[config.mk]
export PLATFORM = ihp-sg13g2
export DESIGN_NAME = path_sequencer_flat
export DESIGN_NICKNAME = d
export VERILOG_FILES = /design/src/rtl/path_sequencer_if.sv /design/src/rtl/path_sequencer.sv /design/src/flat_wrapper.sv
export SDC_FILE = /design/constraint.sdc
export NUM_CORES = 1
export LEC_CHECK = 0
export ABC_CLOCK_PERIOD_IN_PS = 5900
export BUFFER_PORTS_ARGS = -buffer_cell sg13g2_buf_2
export CAP_MARGIN = 20
export CELL_PAD_IN_SITES_DETAIL_PLACEMENT = 1
export CELL_PAD_IN_SITES_GLOBAL_PLACEMENT = 2
export CORE_MARGIN = 17
export CORE_UTILIZATION = 43
export CTS_BUF_LIST = sg13g2_buf_8
export CTS_CLUSTER_SIZE = 5
export DETAILED_ROUTE_END_ITERATION = 10
export GPL_ROUTABILITY_DRIVEN = 0
export PLACE_DENSITY = 0.87
export SLEW_MARGIN = 10
export SYNTH_ARGS = -nofsm -noshare
export SYNTH_HDL_FRONTEND = slang
export SYNTH_SLANG_ARGS = --single-unit
[constraint.sdc]
create_clock -name clk_50M -period 5.9 [get_ports clk_50M]
set_input_delay 1.18 -clock clk_50M [delete_from_list [all_inputs] [get_ports clk_50M]]
set_output_delay 1.18 -clock clk_50M [all_outputs]
set_load 0.005 [all_outputs]
[src/rtl/path_sequencer_if.sv]
// path_sequencer_if
//   Node stream handshake between the path sequencer (master) and the bot
//   navigation controller (slave).
//   node_data  : current node ID
//   node_idx   : 0-based position of node_data in the path
//   node_last  : high with node_valid on the final node of the path
//   node_valid : node_data/node_idx/node_last are valid
//   node_ready : consumer accepts the current node
interface path_sequencer_if #(
  parameter int NODE_W = 8,
  parameter int IDX_W  = 5
);
  logic [NODE_W-1:0] node_data;
  logic [IDX_W-1:0]  node_idx;
  logic              node_last;
  logic              node_valid;
  logic              node_ready;

  modport master (
    output node_data,
    output node_idx,
    output node_last,
    output node_valid,
    input  node_ready
  );

  modport slave (
    input  node_data,
    input  node_idx,
    input  node_last,
    input  node_valid,
    output node_ready
  );
endinterface

[src/rtl/path_sequencer.sv]
// path_sequencer
//   Snapshots the CPU shortest-path result on the rising edge of cpu_done and
//   streams it node by node to the navigation controller.
//   clk_50M     : system clock
//   reset       : asynchronous active-high reset
//   cpu_reset   : CPU held in reset, results stale
//   cpu_done    : CPU finished (level, held until next cpu_reset)
//   path_flat   : node i at [i*NODE_W +: NODE_W]
//   path_size   : number of valid nodes reported by the CPU
//   node        : master side of the node stream handshake
//   busy        : streaming a captured path
//   path_done   : one-cycle pulse after the final node (or an empty capture)
//   size_err    : sticky, path_size exceeded MAX_NODES at capture
//   overrun     : sticky, capture edge arrived while streaming
//   clear_flags : synchronous clear of size_err/overrun (wins over a set)
module path_sequencer #(
  parameter int MAX_NODES = 13,
  parameter int NODE_W    = 8,
  parameter int IDX_W     = 5
) (
  input  logic                          clk_50M,
  input  logic                          reset,
  input  logic                          cpu_reset,
  input  logic                          cpu_done,
  input  logic [MAX_NODES*NODE_W-1:0]   path_flat,
  input  logic [IDX_W-1:0]              path_size,
  path_sequencer_if.master              node,
  output logic                          busy,
  output logic                          path_done,
  output logic                          size_err,
  output logic                          overrun,
  input  logic                          clear_flags
);

  localparam int BUF_AW = $clog2(MAX_NODES);
  localparam logic [IDX_W-1:0] MAX_SIZE = IDX_W'(MAX_NODES);
  localparam logic [IDX_W-1:0] IDX_ONE  = IDX_W'(1);
  localparam logic [IDX_W-1:0] IDX_TWO  = IDX_W'(2);

  typedef enum logic [0:0] {IDLE, STREAM} state_t;

  state_t            state_reg;
  logic [NODE_W-1:0] buffer_reg [MAX_NODES];
  logic [IDX_W-1:0]  stored_size_reg;
  logic              done_q_reg;
  logic [NODE_W-1:0] node_data_reg;
  logic [IDX_W-1:0]  node_idx_reg;
  logic              node_last_reg;
  logic              node_valid_reg;
  logic              busy_reg;
  logic              path_done_reg;
  logic              size_err_reg;
  logic              overrun_reg;

  logic [NODE_W-1:0] path_nodes [MAX_NODES];
  logic              cap_evt;
  logic              oversize;
  logic              xfer;
  logic [IDX_W-1:0]  capture_size;
  logic [IDX_W-1:0]  next_idx;
  logic [IDX_W-1:0]  after_idx;
  logic [BUF_AW-1:0] rd_addr;

  // Unpack the flat CPU bus into an array of node IDs.
  for (genvar gi = 0; gi < MAX_NODES; gi++) begin : g_unpack
    assign path_nodes[gi] = path_flat[gi*NODE_W +: NODE_W];
  end

  assign cap_evt      = cpu_done & ~done_q_reg & ~cpu_reset;
  assign oversize     = path_size > MAX_SIZE;
  assign capture_size = oversize ? MAX_SIZE : path_size;
  assign xfer         = node_valid_reg & node.node_ready;
  assign next_idx     = node_idx_reg + IDX_ONE;
  assign after_idx    = node_idx_reg + IDX_TWO;
  // Read address comes only from the registered index, so node_data is a
  // buffer read, never a path from path_flat once the snapshot is taken.
  assign rd_addr      = next_idx[BUF_AW-1:0];

  always_ff @(posedge clk_50M or posedge reset) begin
    if (reset) begin
      state_reg       <= IDLE;
      for (int i = 0; i < MAX_NODES; i++) buffer_reg[i] <= '0;
      stored_size_reg <= '0;
      // Start "already seen high" so a level cpu_done at reset release is
      // not mistaken for a fresh completion.
      done_q_reg      <= 1'b1;
      node_data_reg   <= '0;
      node_idx_reg    <= '0;
      node_last_reg   <= 1'b0;
      node_valid_reg  <= 1'b0;
      busy_reg        <= 1'b0;
      path_done_reg   <= 1'b0;
      size_err_reg    <= 1'b0;
      overrun_reg     <= 1'b0;
    end else begin
      // Holding done_q low during cpu_reset guarantees one event per run.
      done_q_reg    <= cpu_reset ? 1'b0 : cpu_done;
      path_done_reg <= 1'b0;

      case (state_reg)
        IDLE: begin
          if (cap_evt) begin
            for (int i = 0; i < MAX_NODES; i++) buffer_reg[i] <= path_nodes[i];
            stored_size_reg <= capture_size;
            if (capture_size != '0) begin
              state_reg      <= STREAM;
              node_valid_reg <= 1'b1;
              node_idx_reg   <= '0;
              node_data_reg  <= path_nodes[0];
              node_last_reg  <= (capture_size == IDX_ONE);
              busy_reg       <= 1'b1;
            end else begin
              // Empty path: report completion without ever raising valid.
              path_done_reg <= 1'b1;
            end
          end
        end
        STREAM: begin
          // A capture edge here is an overrun; the snapshot is left untouched.
          if (xfer) begin
            if (node_last_reg) begin
              state_reg      <= IDLE;
              node_valid_reg <= 1'b0;
              node_last_reg  <= 1'b0;
              busy_reg       <= 1'b0;
              path_done_reg  <= 1'b1;
            end else begin
              node_idx_reg  <= next_idx;
              node_data_reg <= buffer_reg[rd_addr];
              node_last_reg <= (after_idx == stored_size_reg);
            end
          end
        end
        default: state_reg <= IDLE;
      endcase

      if (clear_flags) begin
        size_err_reg <= 1'b0;
        overrun_reg  <= 1'b0;
      end else begin
        if (state_reg == IDLE && cap_evt && oversize) size_err_reg <= 1'b1;
        if (state_reg == STREAM && cap_evt)           overrun_reg  <= 1'b1;
      end
    end
  end

  assign node.node_data  = node_data_reg;
  assign node.node_idx   = node_idx_reg;
  assign node.node_last  = node_last_reg;
  assign node.node_valid = node_valid_reg;
  assign busy            = busy_reg;
  assign path_done       = path_done_reg;
  assign size_err        = size_err_reg;
  assign overrun         = overrun_reg;

endmodule

[src/flat_wrapper.sv]
// flat-port wrapper written by rule: the top's interface ports become plain ports
module path_sequencer_flat 
#(
  parameter int MAX_NODES = 13,
  parameter int NODE_W    = 8,
  parameter int IDX_W     = 5
)
  (clk_50M, reset, cpu_reset, cpu_done, path_flat, path_size, busy, path_done, size_err, overrun, clear_flags, node_node_data, node_node_idx, node_node_last, node_node_valid, node_node_ready);
  path_sequencer_if #(.NODE_W(NODE_W), .IDX_W(IDX_W)) node_i ();
  input  logic clk_50M;
  input  logic reset;
  input  logic cpu_reset;
  input  logic cpu_done;
  input  logic [MAX_NODES*NODE_W-1:0] path_flat;
  input  logic [IDX_W-1:0] path_size;
  output logic busy;
  output logic path_done;
  output logic size_err;
  output logic overrun;
  input  logic clear_flags;
  output wire logic [$bits(node_i.node_data)-1:0] node_node_data;
  output wire logic [$bits(node_i.node_idx)-1:0] node_node_idx;
  output wire logic [$bits(node_i.node_last)-1:0] node_node_last;
  output wire logic [$bits(node_i.node_valid)-1:0] node_node_valid;
  input wire logic [$bits(node_i.node_ready)-1:0] node_node_ready;
  assign node_node_data = node_i.node_data;
  assign node_node_idx = node_i.node_idx;
  assign node_node_last = node_i.node_last;
  assign node_node_valid = node_i.node_valid;
  assign node_i.node_ready = node_node_ready;
  path_sequencer #(.MAX_NODES(MAX_NODES), .NODE_W(NODE_W), .IDX_W(IDX_W)) u_core (.clk_50M(clk_50M), .reset(reset), .cpu_reset(cpu_reset), .cpu_done(cpu_done), .path_flat(path_flat), .path_size(path_size), .node(node_i), .busy(busy), .path_done(path_done), .size_err(size_err), .overrun(overrun), .clear_flags(clear_flags));
endmodule
* Yosys cells after proc, flatten, opt, wreduce, memory -nomap -nowiden
Cells that the tools add are included.
** Storage, ports and cells
- Bits in registers :: 129
- Input bits :: 115
- Output and inout port bits :: 19
- Word-level logic and storage cells :: 90
** Operators by class
- Add/sub/neg operators :: 2
- Magnitude comparators :: 2
- Eq/ne operators :: 7
- Multiplexer cells :: 39
- Bitwise gates (word level) :: 7
- Reductions and logical operators :: 10
** Operators by type and width (count)
- 2-to-1 mux 8 bit :: 6
- binary-select mux 8 bit (select 4 bit) :: 1
- 2-to-1 mux 5 bit :: 5
- 2-to-1 mux 1 bit :: 21
- one-hot mux 8 bit (2 select lines) :: 1
- one-hot mux 5 bit (2 select lines) :: 1
- one-hot mux 1 bit (2 select lines) :: 4
- AND reduction 4 bit :: 2
- != test 2 bit (second input constant) :: 3
- adder 5 x 1 -> 5 bit (second input constant) :: 1
- adder 5 x 2 -> 5 bit (second input constant) :: 1
- equality test 5 x 1 -> 1 bit (second input constant) :: 1
- equality test 5 bit :: 1
- greater-or-equal comparator 5 bit (second input constant) :: 1
- > comparator 5 x 4 -> 1 bit (second input constant) :: 1
- NOT 4 -> 5 bit :: 1
- nonzero test 5 bit :: 1
- != test 2 x 1 -> 1 bit (second input constant) :: 2
- nonzero test 2 bit :: 2
- bitwise AND 1 bit :: 3
- logical AND 1 bit :: 3
- NOT 1 bit :: 3
- AND reduction 3 bit :: 1
- AND reduction 2 bit :: 1

* Depth between registers and ports, before layout
Gate-level depths: netlist (run 1).
- Word-level depth :: 8
- Mapped depth :: 8
- Depth with buffers taken out :: 5

* Least setup slack after synthesis (run 1)
OpenSTA, ideal clock, no wires.
- Kind :: input port to flip-flop
- Start point :: input port cpu_reset
- End point :: register u_core.buffer_reg[42] (netlist bit)
- Library setup time :: 0.122 ns
- Arrival :: 1.865 ns
- Setup slack :: 3.913 ns
- Stages on the path :: 5
- Cells stage by stage :: nand3b_1 -> nor2_1 -> buf_4 -> buf_2 -> mux2_1
** On the way
- Longest elaborated chain between the ends :: 3
** Ends and longest elaborated chain
- start: declaration :: line flat_wrapper.sv:12 : input logic cpu_reset;
- NOT 1 bit :: line path_sequencer.sv:69 : assign cap_evt = cpu_done & ~done_q_reg & ~cpu_reset;
- bitwise AND 1 bit :: line path_sequencer.sv:69
- AND reduction 2 bit (no source line)
- end: declaration :: line path_sequencer.sv:43 : logic [NODE_W-1:0] buffer_reg [MAX_NODES];
Every way passes these cells.
A chain may end at the register's enable or synchronous reset.

* Final worst setup path (run 1)
- Start point :: input port cpu_reset
- End point :: register u_core.buffer_reg[19] (netlist bit)
Same word-level chain as after synthesis.

==> metrics.cfg, run 1 <==
[status]
status=finished, violations left
violations=max-fanout violations

[worst_setup_path]
end_kind=register
crit_chain=buf_2, nand3b_1, nand2b_1, buf_1, buf_1, buf_1, buf_1, mux2_1
critPathMaxStageDelay_ns=0.27
cp_common_cell=buf_1
critPathArrivalTime_ns=2.62
cpLargestDelayFamily=buffers and inverters
worstSetupStartpointType=input port
critPathBufInv=5
timing_worst_setup_path_type=input port to register
path_max_fanout=8
required_ns=6.07
crit_slowest_cell=buf_1

[detailed_routing]
drtPass1Iterations=4
vias_per_cell=6.471
wl_per_cell_um=36.28
drc=0
wl_um=24560
vias=4381
drtIter0Drc=220
ant_nets=0

[sta]
rsz0062_at_grt=false
finalHoldViolCount=0
drv_slew=0
finClkSkew_ns=0.004577
setup_tns_ns=0
setup_viol=0
fmax_ghz=0.4083
finalCriticalPeriod_ns=2.449
period_share_pct=41.52
max_slew.worst_pin.slew_ns=0.3722
slew_headroom_pct=85.16
fanout_violations=1

[placed_design]
hpwl_um=19320
numPortBuffers=133

[clock_tree]
cts_tree=done
hold_buffers=0
cts_resized=0
clk_latency_ns=0.30
htreeDepth=5
cts_buffer_depth=3
clock_sinks=128
cts.clk_slew.worst_paths_ns=0.02
cts_root_buffer=buf_8
postCtsSetupBuffers=0
cts_buffers=49

[final_layout]
multiInputGateArea_sq_um=4182
diodes=0
drive_gt1_share_pct=27.92
largest_reg_flops=104
num-nets-final=794
final_util_pct=54.03
area_growth_pct=21.63
fillers=1495
final-seq-area_sq_um=6271

[run]
drv_cap=0

[floorplanning]
initial_core_util_pct=44.42
fp.dieH_um=193.7
die_w_um=193.7
coreArea_sq_um=24700
n_tap_cell=0
rows=41
dieArea_sq_um=37530
pin_count=134

[power]
peakVddDrop_mv=1.447
p_seq_share_pct=55.4
cellLeakagePower_nw=745.3
p_sw_share_pct=14.70
power.density_nw_per_um2=157.4
p_int_mw=1.791
clkPwrFrac_pct=42.4
power_frac_comb_pct=2.2
switchingPower_uw=308.7

[global_route]
grtUsageTotal_pct=8.844
grt_pass1_vias=4951
grt_pass1_wl_um=37170
grt_max_degree=17
antenna_found_initial=0
grt-ovfl-total=0

[synth]
yosysSeqAreaShare_pct=57.16
syn_nets=587
yosysUniqueCellTypes=32
syn_inst=472
yosys_register_bits=128
ys_warn_count=1
syn_area_per_cell_sq_um=23.25
synth_area_sq_um=10970

[min_path]
hold_path_class=register to register

cell families (layout without fill, tap and decap cells):
| logic type | count (synthesis) | count (layout) | synth area share, % |
|---|---|---|---|
| flip-flops | 128 | 128 | 57.16 |
| multiplexers | 133 | 133 | 23.63 |
| XOR/XNOR | 7 | 7 | 0.9262 |
| buffers and inverters | 55 | 260 | 4.730 |
| AND/OR/NAND/NOR | 67 | 67 | 5.623 |
| AO/OA/AOI/OAI | 82 | 82 | 7.927 |
worst paths after layout:
path	cells after the start	end	slack, ns	startpoint
setup / recovery	8	u_core.buffer_reg[19]	3.45	cpu_reset
max in group asynchronous	6	u_core.buffer_reg[80]	3.75	reset
hold / removal	2	u_core.size_err	0.28	u_core.size_err
hold reg to reg	2	u_core.size_err	0.28	u_core.size_err
setup reg to reg	8	u_core.node.node_data[5]	4.16	u_core.node.node_idx[0]
min in group asynchronous	2	u_core.buffer_reg[24]	1.19	reset
layout make-up:
cell class	count	share of cell area (%)
Sequential cell	128	46.99
Multi-Input combinational cell	289	31.34
Inverter	20	0.8158
Timing Repair Buffer	191	12.20
Clock buffer	49	8.661
layer usage:
metal	part of all wire, %	vias up	wire length (um)	GRT usage [%]
Metal5	0	-	0	0
Metal2	54	2069	13340	22.36
Metal3	44	65	10710	13.81
Metal4	2.1	0	516	0.1186
Metal1	-	2247	-	-
per-stage QoR:
step / std cells / power (mW) / hold WS (ns) / setup WS (ns) / area [sq um]
after floorplan: 472 / 1.187 / 0.2681 / 2.323 / 10970
after global placement: 628 / 1.217 / 0.2768 / 3.233 / 12190
after detailed placement: 628 / 1.218 / 0.2844 / 3.168 / 12190
after CTS: 677 / 2.103 / 0.2929 / 3.472 / 13340
after global routing: 677 / 2.152 / 0.3036 / 3.386 / 13340
final: 677 / 2.100 / 0.2841 / 3.451 / 13340
cell usage in the layout, fill, tap and decap left out, types with 3 or more instances in the layout:
master    count
nor2_2        3
nand2b_1      6
xor2_1        5
a21o_1        3
nor2_1       11
buf_8        49
nand3_1       5
buf_1        58
a22oi_1      34
nor2b_1       9
nand2_1      12
buf_2       133
o21ai_1      30
dfrbpq_1    128
mux4_1        9
and2_1        5
nand3b_1      6
inv_1        20
a221oi_1      9
mux2_1      124
a21oi_1       5
power groups by stage:
stage                     combinational [mW]  clock (mW)  sequential [mW]
final                                 0.0455       0.891             1.16
after global routing                  0.0500       0.940             1.16
after global placement                0.0448           0             1.17
after CTS                             0.0464       0.894             1.16
after floorplan                      0.00970           0             1.18
after detailed placement              0.0460           0             1.17
cells in the mapped netlist:
master	instances	area (sq um)
mux2_1	124	2250
buf_4	9	130.6
a22oi_1	34	368.9
nor4_1	1	10.89
dfrbpq_1	128	6271
nor2b_1	9	81.65
nand2_2	1	10.89
nand4_1	1	10.89
nor2_2	3	32.66
xnor2_1	2	29.03
xor2_1	5	72.58
a21oi_2	1	14.52
and2_1	5	45.36
buf_1	8	58.06
or2_1	2	18.14
nand2b_1	6	54.43
inv_1	20	108.9
a221oi_1	9	130.6
nor3_1	2	18.14
a21o_1	3	38.10
o21ai_1	30	272.2
nand2_1	12	87.09
buf_2	14	127.0
nand3b_1	6	76.20
and2_2	1	10.89
a21oi_1	5	45.36
mux4_1	9	342.9
nor4_2	1	21.77
buf_8	4	94.35
nand3_1	5	45.36
nor2_1	11	79.83
and3_1	1	12.70
worst reg2reg max path, stage delays in order, from the launching register on:
cell	delay (ns)
dfrbpq_1	0.24
buf_1	0.28
buf_1	0.22
buf_1	0.26
mux2_1	0.23
a22oi_1	0.10
o21ai_1	0.08
o21ai_1	0.13
a22oi_1	0.08
No activity file was read; power rests on OpenSTA's default activity.
==> inputs of run 2 (changes only) <==
ABC_CLOCK_PERIOD_IN_PS = 2400   (was 5900)
CORE_UTILIZATION = 40   (was 43)
PLACE_DENSITY = 0.82   (was 0.87)
clock period = 2.4 ns   (was 5.9 ns; I/O delays follow)
==> run 2 against run 1 <==
The flow still finishes with violations (max-fanout violations). Die area rose by 6.2%. Sequential share of layout area fell by 0.16 points. Sequential power rose by 150%. Via count fell by 1.5%. Routed wire length fell by 1.4%. Worst hold slack improved by 0.00072 ns. Power rose by 150%. Setup slack got worse by 2.7 ns. Global-route usage fell by 0.54 points. Critical path type is now register to register. Largest cell class unchanged.
==> metrics.cfg, run 2 (synthesis gave the netlist of run 1 again) <==
[status]
status=finished, violations left  ; unchanged
violations=max-fanout violations  ; unchanged

[global_route]
grt_util_metal4_pct=0.1121  ; was 0.1186%
grtUsageTotal_pct=8.303  ; was 8.844%
use_metal2_pct=21.10  ; was 22.36%
grt_pass1_vias=4888  ; was 4951
grt-ovfl-total=0  ; unchanged
grt_pass1_wl_um=36720  ; was 37170 um
antenna_found_initial=0  ; unchanged
grt_util_metal3_pct=12.91  ; was 13.81%
top_usage_layer=Metal2  ; unchanged
grt_max_degree=17  ; unchanged

[clock_tree]
postCtsSetupBuffers=0  ; unchanged
cts_buffer_depth=3  ; unchanged
cts_resized=0  ; unchanged
htreeDepth=5  ; unchanged
cts_buffers=49  ; unchanged
cts.clk_slew.worst_paths_ns=0.03  ; was 0.02 ns
cts_root_buffer=buf_8  ; unchanged
hold_buffers=0  ; unchanged
cts_tree=done  ; unchanged
clock_sinks=128  ; unchanged
clk_latency_ns=0.31  ; was 0.30 ns

[power]
p_seq_share_pct=55.4  ; about the same
power_frac_comb_pct=2.2  ; about the same
switchingPower_uw=761.3  ; was 308.7 uW
p_sw_share_pct=14.74  ; was 14.70%
clkPwrFrac_pct=42.5  ; was 42.4%
cellLeakagePower_nw=878.0  ; was 745.3 nW
peakVddDrop_mv=3.146  ; was 1.447 mV
power.density_nw_per_um2=385.7  ; was 157.4 nW/um^2
p_int_mw=4.402  ; was 1.791 mW

[final_layout]
layout_common_cells=137 x buf_2, 128 x dfrbpq_1, 124 x mux2_1  ; was 133 x buf_2, 128 x dfrbpq_1, 124 x mux2_1
num-nets-final=799  ; was 794
stdcell_count=682  ; was 677
area_growth_pct=22.04  ; was 21.63%
layout_commonest_cell=buf_2  ; unchanged
largest_reg_flops=104  ; unchanged
fillers=1671  ; was 1495
diodes=0  ; unchanged
drive_gt1_share_pct=28.45  ; was 27.92%
final_util_pct=49.89  ; was 54.03%

[placed_design]
hpwl_um=19170  ; was 19320 um
pre_cts_ws_ns=0.6606  ; was 3.168 ns
dp_cells=633  ; was 628
numPortBuffers=133  ; unchanged

[detailed_routing]
wl_um=24210  ; was 24560 um
wl_per_cell_um=35.50  ; was 36.28 um
drtIter0Drc=162  ; was 220
ant_nets=0  ; unchanged
vias=4315  ; was 4381
vias_per_cell=6.327  ; was 6.471
drc=0  ; unchanged
drtPass1Iterations=4  ; unchanged

[sta]
period_share_pct=68.21
fanout_violations=1  ; unchanged
max_slew.worst_pin.slew_ns=0.3317  ; was 0.3722 ns
setup_tns_ns=0  ; unchanged
hold_slack_ns=0.2848  ; was 0.2841 ns
rsz0062_at_grt=false  ; unchanged
setup_viol=0  ; unchanged
finalCriticalPeriod_ns=1.637
finClkSkew_ns=0.007780  ; was 0.004577 ns
slew_headroom_pct=86.77  ; was 85.16%
fmax_ghz=0.6109
setup_ws_ns=0.7630  ; was 3.451 ns
finalHoldViolCount=0  ; unchanged
drv_slew=0  ; unchanged

[min_path]
hold_path_class=register to register  ; unchanged
min-delay-start=u_core.overrun  ; was u_core.size_err
whs_path_depth=2  ; unchanged
hold_path_end=u_core.overrun  ; was u_core.size_err

[worst_setup_path]
worstSetupStartpointType=register  ; was input port
rrSetupSlack_ns=0.76  ; was 4.16 ns
required_ns=2.57  ; was 6.07 ns
path_max_fanout=8  ; unchanged
reg2reg_from=u_core.node.node_idx[1]  ; was u_core.node.node_idx[0]
reg2reg_depth=7  ; was 8
r2r_end=u_core.node.node_data[7]  ; was u_core.node.node_data[5]
critPathArrivalTime_ns=1.81  ; was 2.62 ns
timing_worst_setup_path_type=register to register  ; was input port to register
end_kind=register  ; unchanged

[run]
drv_cap=0  ; unchanged

[floorplanning]
initial_core_util_pct=40.88  ; was 44.42%
n_tap_cell=0  ; unchanged
die_w_um=199.6  ; was 193.7 um
dieArea_sq_um=39850  ; was 37530 sq um
rows=43  ; was 41
pin_count=134  ; unchanged
coreArea_sq_um=26840  ; was 24700 sq um
fp.dieH_um=199.6  ; was 193.7 um

==> run 2: changes by cell type in the layout (fill, tap and decap cells not counted) <==
cell | before | now
buf_1 | 58 | 59
inv_2 | 0 | 1
buf_2 | 133 | 137
inv_1 | 20 | 19
==> run 2: final cells by class <==
cell class / instances / area (sq um) / area share, %
clock buffer: 49 / 1156 / 8.631
sequential: 128 / 6271 / 46.83
timing repair buffer: 196 / 1671 / 12.48
multi-input combinational: 289 / 4182 / 31.23
inverter: 20 / 110.7 / 0.8266
==> run 2: per-layer routing <==
metal	wire length (um)	vias up
Metal4	171	0
Metal1	-	2258
Metal3	10590	24
Metal5	0	-
Metal2	13450	2033
==> run 2: worst max-delay path: stages (launching register included) <==
cell,delay [ns]
dfrbpq_1,0.24
buf_1,0.21
buf_1,0.28
inv_1,0.17
buf_1,0.19
o21ai_1,0.18
a221oi_1,0.12
a22oi_1,0.12
==> run 2: how the worst max path moves through the flow <==
stage | start | end | slack, ns | depth (start not counted)
4_1_cts | u_core.node.node_idx[1] | u_core.node.node_data[7] | 0.76 | 7
3_5_place_dp | cpu_reset | u_core.node.node_data[5] | 0.66 | 7
2_1_floorplan | reset | u_core.buffer_reg[0] | 0.59 | 1
3_3_place_gp | cpu_reset | u_core.buffer_reg[67] | 0.74 | 6
5_1_grt | u_core.node.node_idx[1] | u_core.node.node_data[7] | 0.64 | 7
6_report | u_core.node.node_idx[1] | u_core.node.node_data[7] | 0.76 | 7
==> run 2: power groups by stage <==
stage	clock network (mW)	registers [mW]	logic (mW)
after floorplan	0	2.88	0.0238
after global placement	0	2.88	0.111
final	2.19	2.86	0.112
after CTS	2.20	2.86	0.113
after detailed placement	0	2.88	0.113
after global routing	2.31	2.86	0.122
==> run 2: through the flow <==
stage / cell area (sq um) / power (mW)
after floorplan: 10970 / 2.909
after global placement: 12230 / 2.992
after detailed placement: 12230 / 2.994
after CTS: 13390 / 5.177
after global routing: 13390 / 5.293
final: 13390 / 5.165
